`src/rtl/qspi_sim_pkg.sv`:
```
// Shared types and helpers for the QSPI read-data latency emulator.
package qspi_sim_pkg;

    // Select indices are 4 bits wide, so up to 16 chip selects are supported.
    typedef logic [3:0] sel_idx_t;

    localparam logic [31:0] QSPI_IDLE_DATA = '0;

    function automatic int unsigned lat_width(input int unsigned max);
        return $clog2(max + 1);
    endfunction

endpackage

```
`src/rtl/qspi_delay_ram.sv`:
```
// Circular history buffer (DATA_W x MAX_LAT) written every cycle, with an async read
// at a given offset behind the write pointer and a saturating fill counter.
module qspi_delay_ram #(
    parameter int DATA_W  = 4,
    parameter int MAX_LAT = 8,
    parameter int LAT_W   = 4
) (
    input  logic              clk,
    input  logic              rst,
    input  logic [DATA_W-1:0] i_wr_data,
    input  logic [LAT_W-1:0]  i_rd_lat,
    output logic [DATA_W-1:0] o_rd_data,
    output logic              o_rd_valid
);

    localparam int PTR_W = (MAX_LAT > 1) ? $clog2(MAX_LAT) : 1;
    localparam int EXT_W = LAT_W + 1;
    localparam logic [PTR_W-1:0] LAST_PTR = PTR_W'(MAX_LAT - 1);
    localparam logic [LAT_W-1:0] MAX_FILL = LAT_W'(MAX_LAT);

    logic [DATA_W-1:0] r_buf [MAX_LAT];
    logic [PTR_W-1:0]  r_wp;
    logic [LAT_W-1:0]  r_fill;

    logic [EXT_W-1:0]  w_wp_ext;
    logic [EXT_W-1:0]  w_lat_ext;
    logic [EXT_W-1:0]  w_idx_ext;
    logic [PTR_W-1:0]  w_rd_idx;

    always_ff @(posedge clk) begin
        if (rst) begin
            for (int i = 0; i < MAX_LAT; i++) begin
                r_buf[i] <= '0;
            end
            r_wp   <= '0;
            r_fill <= '0;
        end else begin
            r_buf[r_wp] <= i_wr_data;
            r_wp        <= (r_wp == LAST_PTR) ? '0 : r_wp + 1'b1;
            r_fill      <= (r_fill == MAX_FILL) ? r_fill : r_fill + 1'b1;
        end
    end

    // Modulo subtraction without relying on a power-of-two depth.
    always_comb begin
        w_wp_ext  = EXT_W'(r_wp);
        w_lat_ext = EXT_W'(i_rd_lat);
        if (w_wp_ext >= w_lat_ext) begin
            w_idx_ext = w_wp_ext - w_lat_ext;
        end else begin
            w_idx_ext = w_wp_ext + EXT_W'(MAX_LAT) - w_lat_ext;
        end
        w_rd_idx = PTR_W'(w_idx_ext);
    end

    assign o_rd_data  = r_buf[w_rd_idx];
    assign o_rd_valid = (i_rd_lat <= r_fill);

endmodule

```
`src/rtl/qspi_rx_delay_line.sv`:
```
// QSPI read-data latency emulator: per-select latency latched at transaction start.
// Optional protocol checker enabled by defining QSPI_DELAY_CHECK_EN.
module qspi_rx_delay_line
    import qspi_sim_pkg::*;
#(
    parameter int DATA_W  = 4,
    parameter int MAX_LAT = 8,
    parameter int NUM_SEL = 3,
    localparam int LAT_W  = lat_width(MAX_LAT)
) (
    input  logic                     clk,
    input  logic                     rst,
    input  logic [DATA_W-1:0]        data_in,
    input  logic [NUM_SEL-1:0]       sel_n,
    input  logic [NUM_SEL*LAT_W-1:0] lat_cfg,
    output logic [DATA_W-1:0]        data_out,
    output logic [LAT_W-1:0]         lat_act,
    output logic                     err
);

    localparam logic [LAT_W-1:0] MAX_LAT_L = LAT_W'(MAX_LAT);

    logic [NUM_SEL-1:0] r_sel_prev;
    logic [LAT_W-1:0]   r_lat_q;

    logic               w_start;
    sel_idx_t           w_sel_idx;
    logic [LAT_W-1:0]   w_lat_raw;
    logic [LAT_W-1:0]   w_lat_new;
    logic [LAT_W-1:0]   w_lat_cur;
    logic [DATA_W-1:0]  w_rd_data;
    logic               w_rd_valid;

    assign w_start = (&r_sel_prev) && !(&sel_n);

    // Lowest-index low select wins; scanning downward lets it overwrite the others.
    always_comb begin
        w_sel_idx = '0;
        for (int i = NUM_SEL - 1; i >= 0; i--) begin
            if (!sel_n[i]) begin
                w_sel_idx = sel_idx_t'(i);
            end
        end
        w_lat_raw = '0;
        for (int i = 0; i < NUM_SEL; i++) begin
            if (w_sel_idx == sel_idx_t'(i)) begin
                w_lat_raw = lat_cfg[i*LAT_W +: LAT_W];
            end
        end
    end

    assign w_lat_new = (w_lat_raw > MAX_LAT_L) ? MAX_LAT_L : w_lat_raw;
    assign w_lat_cur = w_start ? w_lat_new : r_lat_q;

    always_ff @(posedge clk) begin
        if (rst) begin
            r_sel_prev <= '1;
            r_lat_q    <= '0;
        end else begin
            r_sel_prev <= sel_n;
            r_lat_q    <= w_lat_cur;
        end
    end

    qspi_delay_ram #(
        .DATA_W (DATA_W),
        .MAX_LAT(MAX_LAT),
        .LAT_W  (LAT_W)
    ) u_ram (
        .clk       (clk),
        .rst       (rst),
        .i_wr_data (data_in),
        .i_rd_lat  (w_lat_cur),
        .o_rd_data (w_rd_data),
        .o_rd_valid(w_rd_valid)
    );

    always_comb begin
        data_out = DATA_W'(QSPI_IDLE_DATA);
        lat_act  = '0;
        if (!rst) begin
            lat_act = w_lat_cur;
            if (w_lat_cur == '0) begin
                data_out = data_in;
            end else if (w_rd_valid) begin
                data_out = w_rd_data;
            end
        end
    end

`ifdef QSPI_DELAY_CHECK_EN
    logic r_err;
    logic w_multi_low;
    logic w_over_lat;

    assign w_multi_low = ($countones(~sel_n) > 1);
    assign w_over_lat  = w_start && (w_lat_raw > MAX_LAT_L);

    always_ff @(posedge clk) begin
        if (rst) begin
            r_err <= 1'b0;
        end else begin
            r_err <= r_err | w_multi_low | w_over_lat;
        end
    end

`ifndef SYNTHESIS
    always_ff @(posedge clk) begin
        if (!rst && !r_err && (w_multi_low || w_over_lat)) begin
            $display("qspi_rx_delay_line warning: multi_low=%0b over_lat=%0b sel_n=%b",
                     w_multi_low, w_over_lat, sel_n);
        end
    end
`endif

    assign err = r_err;
`else
    assign err = 1'b0;
`endif

endmodule

```
`config.mk`:
```
export PLATFORM = ihp-sg13g2
export DESIGN_NAME = qspi_rx_delay_line
export DESIGN_NICKNAME = d
export VERILOG_FILES = /design/src/rtl/qspi_sim_pkg.sv /design/src/rtl/qspi_delay_ram.sv /design/src/rtl/qspi_rx_delay_line.sv
export SDC_FILE = /design/constraint.sdc
export NUM_CORES = 1
export LEC_CHECK = 0
export BUFFER_PORTS_ARGS = -buffer_cell sg13g2_buf_2
export CAP_MARGIN = 20
export CORE_ASPECT_RATIO = 0.9
export CORE_UTILIZATION = 30
export DETAILED_ROUTE_END_ITERATION = 6
export MAX_ROUTING_LAYER = Metal4
export SYNTH_ARGS = -nofsm -noshare
export SYNTH_HDL_FRONTEND = slang
export SYNTH_SLANG_ARGS = --single-unit
```
`constraint.sdc`:
```
create_clock -name clk -period 1.6 [get_ports clk]
set_input_delay 0.16 -clock clk [delete_from_list [all_inputs] [get_ports clk]]
set_output_delay 0.16 -clock clk [all_outputs]
set_load 0.01 [all_outputs]
```
* Word level (Yosys, flattened, before mapping) *
Memories as Yosys holds them, arrays and structs flattened.
Cells that the tools add are included.
W data, S select, Z words.

storage, ports and cells
  bits in registers = 14
  latch bits = 0
  bits in writable memories = 32
  memory bits (read-only) = 0
  input port bits = 21
  logic and storage cells = 44
  memories kept = 1

cells by class
  add/subtract/negate cells = 5
  multipliers = 0
  divide/modulo/power cells = 0
  order comparisons = 3
  eq/ne operators = 4
  shift operators = 0
  mux-type cells = 19
  bitwise gates (word level) = 0
  reduce and logical (&&, ||, !) cells = 8

memory list
  name         words  width  read ports  clocked after Yosys merged registers in  wr ports  RTL line              text
  u_ram.r_buf  8      4      1           0                                        8         qspi_delay_ram.sv:21  logic [DATA_W-1:0] r_buf [MAX_LAT];

operator list
  cell                   count
  $mux W4                12
  $logic_not A4 Y1       2
  $add A3 B1 Y3 const B  2
  $mux W3                2
  $reduce_and A3 Y1      2
  $sub A3 B3 Y3          2
  $add A4 B1 Y4 const B  1
  $eq A4 B1 Y1 const B   1
  $eq A4 B2 Y1 const B   1
  $eq A4 B4 Y1 const B   1
  $ge A3 B4 Y1           1
  $gt A4 B4 Y1 const B   1
  $le A4 B4 Y1           1
  $mux W1                4
  $reduce_or A4 Y1       1
  $eq A3 B3 Y1 const B   1
  $mux W2                1
  $reduce_or A2 Y1       1
  $logic_and A1 B1 Y1    1
  $logic_not A1 Y1       1

* Logic depth before layout (Yosys ltp) *
Gate-level depths: netlist (run 1).
An unclocked memory read counts as a cell.

  depth in word-level cells = 16
  mapped depth = 11

* Modules after synthesis *
Synthesis (run 1) repeated with hierarchy kept, for this count alone.

second synthesis, totals
  cell total of the unflattened synthesis = 311
  area total of the unflattened synthesis = 4,976.6 um2

modules (own cells, without submodules)
  module              instances  cells each  area each (um2)
  qspi_delay_ram      1          238         3,984.4
  qspi_rx_delay_line  1          73          992.2

* Worst setup path before layout (run 1) *
Ideal clock, no wire load.

  path type = input port to output port
  start point = input port sel_n[0]
  end point = output port data_out[1]
  arrival = 1.608 ns
  required time = 1.440 ns
  setup slack = -0.168 ns
  stages = 11
  path buffers = 2
  cell sequence = buf_8 nor2b_1 a22oi_1 a221oi_1 mux2_2 xnor2_1 buf_8 mux2_1 o21ai_1 mux2_1 o21ai_1

between the ends
  cells in the longest elaborated chain, start to end = 14
  elaborated cells on any way between the ends = 23

ends and longest elaborated chain
  item                                  RTL line                  text
  start: declaration                    qspi_rx_delay_line.sv:14  input logic [NUM_SEL-1:0] sel_n,
  $mux W4                               qspi_rx_delay_line.sv:40  if (!sel_n[i]) begin
  $logic_not A4 Y1                      qspi_rx_delay_line.sv:46  if (w_sel_idx == sel_idx_t'(i)) begin
  $mux W4 (3 in a row)                  qspi_rx_delay_line.sv:46
  $gt A4 B4 Y1                          qspi_rx_delay_line.sv:52  assign w_lat_new = (w_lat_raw > MAX_LAT_L) ? MAX_LAT_L : w_lat_raw;
  $mux W4                               qspi_rx_delay_line.sv:52
  $mux W4 *                             qspi_rx_delay_line.sv:53  assign w_lat_cur = w_start ? w_lat_new : r_lat_q;
  $ge A3 B4 Y1 (tied with other cells)  qspi_delay_ram.sv:48      if (w_wp_ext >= w_lat_ext) begin
  $mux W3                               qspi_delay_ram.sv:48
  $mem_v2 Z8 W4                         -
  $mux W4                               qspi_rx_delay_line.sv:85  end else if (w_rd_valid) begin
  $mux W4 *                             qspi_rx_delay_line.sv:83  if (w_lat_cur == '0) begin
  $mux W4 *                             qspi_rx_delay_line.sv:81  if (!rst) begin
  end: declaration                      qspi_rx_delay_line.sv:16  output logic [DATA_W-1:0] data_out,

Every way passes the cells marked *; elsewhere a longest branch is shown, timed or not.

* Final worst setup path (run 1) *
  start point = register r_sel_prev[2]
  end point = output port data_out[1]

between the ends
  cells in the longest elaborated chain, start to end = 9
  elaborated cells on any way between the ends = 13

ends and longest elaborated chain
  item                                  RTL line                  text
  start: declaration                    qspi_rx_delay_line.sv:23  logic [NUM_SEL-1:0] r_sel_prev;
  start signal: assignment              qspi_rx_delay_line.sv:60  r_sel_prev <= sel_n;
  $reduce_and A3 Y1 *                   qspi_rx_delay_line.sv:34  assign w_start = (&r_sel_prev) && !(&sel_n);
  $logic_and A1 B1 Y1 *                 qspi_rx_delay_line.sv:34
  $mux W4 *                             qspi_rx_delay_line.sv:53
  $ge A3 B4 Y1 (tied with other cells)  qspi_delay_ram.sv:48
  $mux W3                               qspi_delay_ram.sv:48
  $mem_v2 Z8 W4                         -
  $mux W4                               qspi_rx_delay_line.sv:85
  $mux W4 *                             qspi_rx_delay_line.sv:83
  $mux W4 *                             qspi_rx_delay_line.sv:81

Marks and branches as above.

==> run summary, run 1 <==
outcome -> finished with violations
failing checks -> setup timing
DP Wirelength -> 7.79 mm
total of max-cap violations -> 0
H-tree depth -> 3
sequential share of power -> 62.8%
leading cell type in the layout, fill and taps excluded -> buf_1
Reg clk slew, reported paths -> 0.05 ns
gpl congestion -> 0.593
Critical Path Sink Type -> output port
CP max FO -> 5
internal power -> 2.07 mW
Cells after Synth -> 311
internal reg-to-reg setup slack -> 0.40 ns
final worst slack -> -0.317 ns
post-synthesis cell type count -> 31
wire length per cell -> 23.0 um
clk_skew -> 0.00411 ns
Power per Cell Area -> 418 nW/um^2
I/O Pins -> 30
vias -> 2457
Placement Setup Slack -> -0.326 ns
Seq/Total Area, Yosys -> 43.8%
Synth Cell Area -> 5140 sq um
first-pass GRT wire length -> 15.6 mm
num rows -> 32
Metal3 WL post-DR -> 4.26 mm
WL Metal4 -> 469 um
commonest non-fill, non-tap cells in the layout -> 47 x buf_1, 46 x dfrbpq_1, 46 x tiehi
reported net switching power -> 0.512 mW
unrepaired setup endpoints after global routing -> yes
# nets final -> 451
worst rel slew slack -> 89.4%
R2R Path Start -> u_ram.r_wp[0]
Setup-failing EPs final -> 4
Fill cells -> 1103
crit path DAT -> 1.76 ns
Die Ht -> 159 um
CTS tree -> done
CTS root buffer -> buf_4
Synth Register Bits -> 46
drt first pass iters -> 4
fin crit share -> 120%
Lkg Pwr -> 675 nW
Vias per Instance -> 5.71
VDD IR max -> 4.74 mV
Combinational Power Share -> 19.2%
CTS Buf Count -> 9
Fmax -> 0.522 GHz
Die W -> 173 um
top routing layer in use -> Metal4
WL Metal2 -> 5.18 mm
initial drt markers -> 137
total grt overflow -> 0
Hold Crit Endpoint -> u_ram.r_buf[1][1]
diode count -> 0
Starting Density -> 30.9%
Final Power -> 2.58 mW
Sink Count -> 46
initial antenna violation count -> 0
Design Area, Final -> 6170 sq um
Cell Area, Placed -> 5910 sq um
largest net degree at the start of global routing -> 9
worst skew pair latency -> 0.23 ns
fin crit period -> 1.92 ns
Hold Path Depth -> 3
CP Launch Type -> flip-flop
die area -> 27500 sq um
final hold vios -> 0
clock power share -> 18.0%
reg2reg path depth -> 5
kind of critical path -> reg2out
GRT Resource Usage Total -> 6.88%
Synth Area per Inst -> 16.5 sq um
number of global-route vias before repair -> 2496
drt total wl -> 9.91 mm
# DRC -> 0
fin. max-slew vios -> 0
I/O Buffers -> 28
Most used DFF post-synth -> dfrbpq_1
CTS Buffer Depth -> 2
P&R area growth vs syn -> 20.0%
CP startpoint -> r_sel_prev[2]
Critical Path RT -> 1.44 ns
Post-CTS Hold Buffers -> 0
Core Area -> 16700 sq um
Least-Margin Pin Slew -> 0.267 ns
hold_sp -> data_in[1]
RR Endpoint -> u_ram.r_buf[5][0]
share of cells above drive strength 1 -> 15.1%
Fin Setup TNS -> -1.18 ns
sw frac -> 19.8%
pins over their fanout limit -> 0
Tap Count -> 0
DRT antenna net count -> 0
Yosys Warn Count -> 1
worst hold path type -> in2reg
layout make-up:
cell class / count / area [sq um] / area share, %
Clock inverter: 2 / 10.9 / 0.176
Timing Repair Buffer: 84 / 740 / 12.0
Multi-Input combinational cell: 234 / 2650 / 43.0
Sequential cell: 46 / 2250 / 36.5
Inverter: 8 / 43.5 / 0.706
Tie cell: 47 / 341 / 5.53
Clock buffer: 9 / 131 / 2.12
cells in the mapped netlist, types with 4 or more instances:
cell	number	area, sq um
nor2_1	15	109
nand2_1	36	261
o21ai_1	27	245
nor3_1	4	36.3
a21oi_1	26	236
mux4_1	8	305
and2_1	15	136
xnor2_1	5	72.6
buf_1	15	109
nor2b_1	4	36.3
mux2_1	20	363
dfrbpq_1	46	2250
nand3_1	10	90.7
inv_1	8	43.5
mux2_2	7	140
nand2b_1	18	163
or2_1	17	154
buf_4	4	58.1
or2_2	5	54.4
repair_timing:
item	in CTS	in global routing
endpoints found under the setup margin	4	4
resized for setup	2	5
pin swaps	1	7
setup buffers	3	7
how the worst max path moves through the flow:
stage	endpoint	slack, ns	cells after the start
floorplan	data_out[1]	-0.16	11
global placement	data_out[1]	-0.31	12
detailed placement	data_out[1]	-0.33	12
CTS	data_out[1]	-0.35	10
global route	data_out[1]	-0.46	10
finish	data_out[1]	-0.32	11
through the flow:
stage                     hold slack, ns  utilization (%)  std cells
after floorplan                    0.269                -        356
after global placement             0.290             35.4        409
after detailed placement           0.296             35.4        409
after CTS                          0.123             36.5        423
after global routing               0.111             37.0        430
final                              0.142             37.0        430
critical path: stages, from the launching register on:
cell and delay [ns]:
dfrbpq_1 0.18, nand4_1 0.11, buf_2 0.12, buf_1 0.08, mux2_1 0.13, a21o_1 0.12, a22oi_1 0.10, xnor2_1 0.11
buf_2 0.12, mux2_1 0.17, o21ai_1 0.15, buf_2 0.13
registers in the layout, indices dropped and copies added, names as in the netlist:
| name | cells |
|---|---|
| u_ram.r_buf | 32 |
| r_lat_q | 4 |
| u_ram.r_fill | 4 |
| r_sel_prev | 3 |
| u_ram.r_wp | 3 |
cells by family after synthesis:
group                     after synthesis  share of synthesized area (%)
xor gates and xnor gates                8                           2.26
DFF                                    46                           43.8
other                                   2                          0.282
muxes                                  35                           15.7
AOI/OAI and AO/OA                      61                           11.3
buffers and inverters                  29                           5.01
and+or+nand+nor                       130                           21.6
power groups by stage:
stage | Sequential [mW] | Clock, mW | Combinational (mW)
floorplan | 1.63 | 0 | 0.334
global placement | 1.64 | 0 | 0.455
detailed placement | 1.64 | 0 | 0.464
CTS | 1.62 | 0.485 | 0.473
global route | 1.62 | 0.528 | 0.540
finish | 1.62 | 0.465 | 0.496
routing by layer:
layer   vias up  GRT usage [%]
Metal4        0              0
Metal2     1096           12.8
Metal5        -              -
Metal1     1293              -
Metal3       68           7.58
No activity file was read; power rests on OpenSTA's default activity.
==> inputs of run 2 (changes only) <==
- BUFFER_PORTS_ARGS: -buffer_cell sg13g2_buf_2 -> -buffer_cell sg13g2_buf_1
==> run summary, run 2 (synthesis results as in run 1) <==
outcome -> finished with violations
failing checks -> setup timing
fin crit period -> 1.97 ns (+0.0540 ns)
Critical Path Sink Type -> output port
Die W -> 173 um (unchanged)
drt total wl -> 9.71 mm (-2.1%)
Sink Count -> 46 (unchanged)
vias -> 2385 (-2.9%)
Critical Path RT -> 1.44 ns (about the same)
Layout Utilization -> 36.4% (-0.68 points)
initial drt markers -> 205 (+50%)
CP top delay family -> buffers and inverters
final hold vios -> 0 (unchanged)
Die Ht -> 159 um (unchanged)
reg2reg path depth -> 6 (+1)
Hold Crit Endpoint -> u_ram.r_buf[1][1]
Combinational Power Share -> 18.5% (-0.7 points)
largest register by flop count -> u_ram.r_buf
Reg clk slew, reported paths -> 0.05 ns (about the same)
CTS Buf Count -> 9 (unchanged)
CP max stage cell -> mux2_2
diode count -> 0 (unchanged)
gpl congestion -> 0.573 (-3.3%)
internal reg-to-reg setup slack -> 0.36 ns (-0.04 ns)
reported net switching power -> 0.502 mW (-2.0%)
Fmax -> 0.507 GHz (-2.7%)
DRT antenna net count -> 0 (unchanged)
clk_skew -> 0.00420 ns (+0.0000946 ns)
die area -> 27500 sq um (unchanged)
Tap Count -> 0 (unchanged)
crit path DAT -> 1.81 ns (+0.05 ns)
CTS root buffer -> buf_4
# nets final -> 443 (-1.8%)
largest net degree at the start of global routing -> 9 (unchanged)
internal power -> 2.05 mW (-0.71%)
Power per Cell Area -> 422 nW/um^2 (+0.87%)
total of max-cap violations -> 0 (unchanged)
wire length per cell -> 23.0 um (-0.22%)
final worst slack -> -0.371 ns (-0.0540 ns)
initial antenna violation count -> 0 (unchanged)
Non-Filler Instances -> 422 (-1.9%)
Least-Margin Pin Slew -> 0.281 ns (+0.0139 ns)
worst rel slew slack -> 88.8% (-0.55 points)
kind of critical path -> reg2out
biggest regs -> u_ram.r_buf x32, r_lat_q x4, u_ram.r_fill x4
sequential share of power -> 63.4% (+0.6 points)
GRT Resource Usage Total -> 6.77% (-0.11 points)
pins over their fanout limit -> 0 (unchanged)
P&R area growth vs syn -> 17.8%
hold_sp -> data_in[1]
Post-CTS Hold Buffers -> 0 (unchanged)
num rows -> 32 (unchanged)
I/O Pins -> 30 (unchanged)
Min Hold Slack -> 0.122 ns (-0.0198 ns)
max FFs per register -> 32 (unchanged)
Most Crowded Layer GR -> Metal2
CP Launch Type -> flip-flop
worst hold path type -> in2reg
Starting Density -> 30.9% (unchanged)
VDD IR max -> 6.41 mV (+35%)
worst skew pair latency -> 0.23 ns (about the same)
R2R Path Start -> u_ram.r_wp[0]
Metal4 Track Usage GR -> 0% (unchanged)
Cells after DPL -> 409 (unchanged)
drt first pass iters -> 5 (+1)
CP bufs+invs -> 4 (unchanged)
clock power share -> 18.1% (about the same)
Lkg Pwr -> 684 nW (+1.3%)
Vias per Instance -> 5.65 (-1.1%)
Setup-failing EPs final -> 4 (unchanged)
number of global-route vias before repair -> 2515 (+0.76%)
commonest non-fill, non-tap cells in the layout -> 60 x buf_1, 46 x dfrbpq_1, 46 x tiehi
total grt overflow -> 0 (unchanged)
unrepaired setup endpoints after global routing -> yes
sw frac -> 19.6% (-0.21 points)
crit-path max cell delay -> 0.19 ns (about the same)
RR Endpoint -> u_ram.r_buf[3][3]
Metal2 Use GR -> 12.9% (+0.11 points)
fin crit share -> 123% (+3.4 points)
CP max FO -> 7 (+2)
crit-path cells -> nand4_1, buf_2, mux2_2, xnor2_1, buf_8, buf_1, mux2_2, o21ai_1, mux2_1, o21ai_1, buf_2
Metal3 Use GR -> 7.21% (-0.37 points)
Core Area -> 16700 sq um (unchanged)
share of cells above drive strength 1 -> 9.48% (-5.6 points)
leading cell type in the layout, fill and taps excluded -> buf_1
I/O Buffers -> 28 (unchanged)
first-pass GRT wire length -> 15.6 mm (-0.55%)
Hold Path Depth -> 3 (unchanged)
H-tree depth -> 3 (unchanged)
CTS Buffer Depth -> 2 (unchanged)
fin. max-slew vios -> 0 (unchanged)
CTS tree -> done
# DRC -> 0 (unchanged)
DP Wirelength -> 7.59 mm (-2.5%)
==> run 2: cell types whose count changed in the layout (fill, tap and decap cells not counted), sizes merged <==
| cell | previous run | this run |
|---|---|---|
| buf | 93 | 85 |
==> run 2: cell type report <==
class / count / area (sq um)
tie: 47 / 341
fill: 1090 / 10600
clock inverter: 2 / 10.9
clock buffer: 9 / 131
inverter: 8 / 43.5
sequential: 46 / 2250
multi-input combinational: 234 / 2630
timing repair buffer: 76 / 653
==> run 2: timing repair <==
item / 4_1_cts / 5_1_grt
setup buffers: 1 / 1
endpoints found under the setup margin: 4 / 4
pin swaps: 3 / 3
gates resized for setup: 7 / 1
==> run 2: metrics by stage <==
| step | setup TNS, ns | total power, mW | instance area (sq um) | setup WS, ns |
|---|---|---|---|---|
| after floorplan | -0.560 | 1.97 | 5490 | -0.160 |
| after global routing | -1.94 | 2.66 | 6060 | -0.495 |
| final | -1.37 | 2.56 | 6060 | -0.371 |
| after CTS | -1.38 | 2.57 | 6040 | -0.359 |
| after global placement | -1.34 | 2.09 | 5880 | -0.354 |
| after detailed placement | -1.48 | 2.10 | 5880 | -0.376 |
==> run 2: worst max-delay path by stage <==
| stage | startpoint | end | cells past startpoint |
|---|---|---|---|
| after floorplan | sel_n[0] | data_out[1] | 11 |
| after global placement | sel_n[1] | data_out[2] | 14 |
| after detailed placement | sel_n[1] | data_out[2] | 14 |
| after CTS | r_sel_prev[2] | data_out[1] | 10 |
| after global routing | r_sel_prev[0] | data_out[0] | 11 |
| final | r_sel_prev[0] | data_out[0] | 11 |
==> run 2: tightest hold or removal path, cell delays in order <==
cell and delay (ns):
buf_1 0.07, nand2_1 0.04, a21oi_1 0.05
==> run 2: power by group through the flow <==
stage	logic (mW)	clock network (mW)	registers, mW
after floorplan	0.334	0	1.63
after global placement	0.452	0	1.64
after detailed placement	0.459	0	1.64
after CTS	0.466	0.481	1.62
after global routing	0.519	0.524	1.62
final	0.473	0.462	1.62
==> run 2: per-layer routing <==
layer | up-vias | share of wire [%] | routed length (um)
Metal5 | - | 0 | 0
Metal4 | 0 | 2.9 | 284
Metal3 | 45 | 43 | 4150
Metal2 | 1060 | 54 | 5270
Metal1 | 1280 | - | -
==> inputs of run 3 (changes only) <==
--- a/config.mk
+++ b/config.mk
@@ -7,6 +7,6 @@
 export LEC_CHECK = 0
 export BUFFER_PORTS_ARGS = -buffer_cell sg13g2_buf_1
-export CAP_MARGIN = 20
 export CORE_ASPECT_RATIO = 0.9
+export CORE_MARGIN = 18
 export CORE_UTILIZATION = 30
 export DETAILED_ROUTE_END_ITERATION = 6
==> constraint.sdc (replaced) <==
create_clock -name clk -period 1.6 [get_ports clk]
set_input_delay 0.24 -clock clk [delete_from_list [all_inputs] [get_ports clk]]
set_output_delay 0.24 -clock clk [all_outputs]
set_load 0.01 [all_outputs]
==> run summary, run 3 (synthesis results as in run 1) <==
outcome -> finished with violations
failing checks -> setup timing
internal power -> 2.08 mW (+1.2%)
vias -> 2477 (+3.9%)
Metal3 WL post-DR -> 3.99 mm (-3.9%)
drt first pass iters -> 4 (-1)
VDD IR max -> 5.77 mV (-10%)
I/O Buffers -> 28 (unchanged)
unrepaired setup endpoints after global routing -> yes
initial drt markers -> 118 (-42%)
worst hold path type -> in2reg
die area -> 27900 sq um (+1.2%)
drt total wl -> 9.80 mm (+0.99%)
total of max-cap violations -> 0 (unchanged)
CP max FO -> 7 (unchanged)
Fmax -> 0.500 GHz (-1.3%)
Sink Count -> 46 (unchanged)
Min Hold Slack -> 0.246 ns (+0.124 ns)
Lkg Pwr -> 677 nW (-1.0%)
Core Area -> 16700 sq um (unchanged)
pins over their fanout limit -> 0 (unchanged)
fin crit share -> 125% (+1.7 points)
Combinational Power Share -> 19.5% (+1.0 points)
total grt overflow -> 0 (unchanged)
GRT Resource Usage Total -> 6.75% (-0.013 points)
first-pass GRT wire length -> 15.6 mm (+0.42%)
Fill cells -> 1066 (-2.2%)
Post-CTS Hold Buffers -> 0 (unchanged)
gpl congestion -> 0.583 (+1.6%)
reported net switching power -> 0.519 mW (+3.5%)
biggest regs -> u_ram.r_buf x32, r_lat_q x4, u_ram.r_fill x4
CTS Buf Count -> 9 (unchanged)
num rows -> 32 (unchanged)
Reg clk slew, reported paths -> 0.05 ns (about the same)
CTS Buffer Depth -> 2 (unchanged)
Cell Area, Placed -> 5860 sq um (-0.22%)
largest register by flop count -> u_ram.r_buf
Critical Path RT -> 1.36 ns (-0.08 ns)
max FFs per register -> 32 (unchanged)
Fin Setup TNS -> -1.50 ns (-0.122 ns)
fin crit period -> 2.00 ns (+0.0266 ns)
Tap Count -> 0 (unchanged)
Least-Margin Pin Slew -> 0.304 ns (+0.0231 ns)
# DRC -> 0 (unchanged)
P&R area growth vs syn -> 22.3%
clock power share -> 18.1% (about the same)
fin. max-slew vios -> 0 (unchanged)
wire length per cell -> 22.7 um (-1.1%)
crit path DAT -> 1.76 ns (-0.05 ns)
Design Area, Final -> 6290 sq um (+3.8%)
final hold vios -> 0 (unchanged)
largest net degree at the start of global routing -> 9 (unchanged)
CP Launch Type -> input pin
diode count -> 0 (unchanged)
kind of critical path -> in2out
Power per Cell Area -> 413 nW/um^2 (-2.1%)
initial antenna violation count -> 0 (unchanged)
# nets final -> 452 (+2.0%)
clk_skew -> 0.00766 ns (+0.00346 ns)
commonest non-fill, non-tap cells in the layout -> 63 x buf_1, 46 x dfrbpq_1, 46 x tiehi
worst rel slew slack -> 87.9% (-0.92 points)
Final Power -> 2.60 mW (+1.6%)
H-tree depth -> 3 (unchanged)
sw frac -> 20.0% (+0.36 points)
WL Metal2 -> 5.32 mm (+1.1%)
Vias per Instance -> 5.75 (+1.7%)
Critical Path Sink Type -> output port
CTS tree -> done
share of cells above drive strength 1 -> 12.3% (+2.8 points)
Setup-failing EPs final -> 4 (unchanged)
sequential share of power -> 62.4% (-1.0 points)
DP Wirelength -> 7.57 mm (-0.36%)
Die W -> 174 um (+0.58%)
final worst slack -> -0.398 ns (-0.0266 ns)
DRT antenna net count -> 0 (unchanged)
CTS root buffer -> buf_4
worst skew pair latency -> 0.23 ns (about the same)
number of global-route vias before repair -> 2466 (-1.9%)
leading cell type in the layout, fill and taps excluded -> buf_1
Die Ht -> 160 um (+0.63%)
Starting Density -> 30.9% (unchanged)
I/O Pins -> 30 (unchanged)
WL Metal4 -> 487 um (+71%)
==> run 3: cell count changes in the layout (fill, tap and decap cells not counted), sizes merged <==
cell | before | now
buf | 85 | 94
==> run 3: metal layers <==
layer | vias up | global-route usage (%) | part of all wire (%)
Metal1 | 1299 | - | -
Metal2 | 1126 | 12.5 | 54
Metal3 | 52 | 7.23 | 41
Metal4 | 0 | 0.341 | 5.0
Metal5 | - | - | 0
==> run 3: timing repair <==
item,CTS,global route
setup endpoints to repair,4,5
pin swaps,6,6
cloned,0,0
setup buffers,7,7
gates resized for setup,11,15
==> run 3: layout make-up <==
type | instances | area [sq um] | area share (%)
Sequential cell | 46 | 2250 | 35.8
Timing Repair Buffer | 85 | 849 | 13.5
Clock buffer | 9 | 131 | 2.08
Tie cell | 47 | 341 | 5.42
Inverter | 8 | 43.5 | 0.692
Clock inverter | 2 | 10.9 | 0.173
Multi-Input combinational cell | 234 | 2660 | 42.3
==> run 3: worst paths after layout <==
path / startpoint / end / slack (ns) / cells past startpoint
max: sel_n[0] / data_out[1] / -0.40 / 12
min reg2reg: u_ram.r_buf[4][2] / u_ram.r_buf[4][2] / 0.31 / 2
max reg2reg: u_ram.r_wp[0] / u_ram.r_buf[5][1] / 0.34 / 5
min: sel_n[2] / r_sel_prev[2] / 0.25 / 3
==> run 3: through the flow <==
step,instances,util (%),setup WS (ns)
after floorplan,356,-,-0.320
after global placement,407,35.2,-0.477
after detailed placement,407,35.2,-0.481
after CTS,424,37.0,-0.400
after global routing,431,37.7,-0.515
final,431,37.7,-0.398
==> run 3: power groups by stage <==
| stage | Combinational [mW] | Sequential [mW] | Clock (mW) |
|---|---|---|---|
| after floorplan | 0.334 | 1.63 | 0 |
| after global placement | 0.445 | 1.64 | 0 |
| after detailed placement | 0.450 | 1.64 | 0 |
| after CTS | 0.483 | 1.62 | 0.488 |
| after global routing | 0.554 | 1.62 | 0.523 |
| final | 0.507 | 1.62 | 0.470 |
==> run 3: critical path, stage by stage <==
cell and delay (ns):
buf_16 0.05, nor2b_1 0.09, a22oi_1 0.11, a221oi_1 0.17, mux2_2 0.17, xnor2_1 0.15
buf_8 0.13, mux2_2 0.18, o21ai_1 0.15, mux2_1 0.14, o21ai_1 0.07, buf_2 0.10
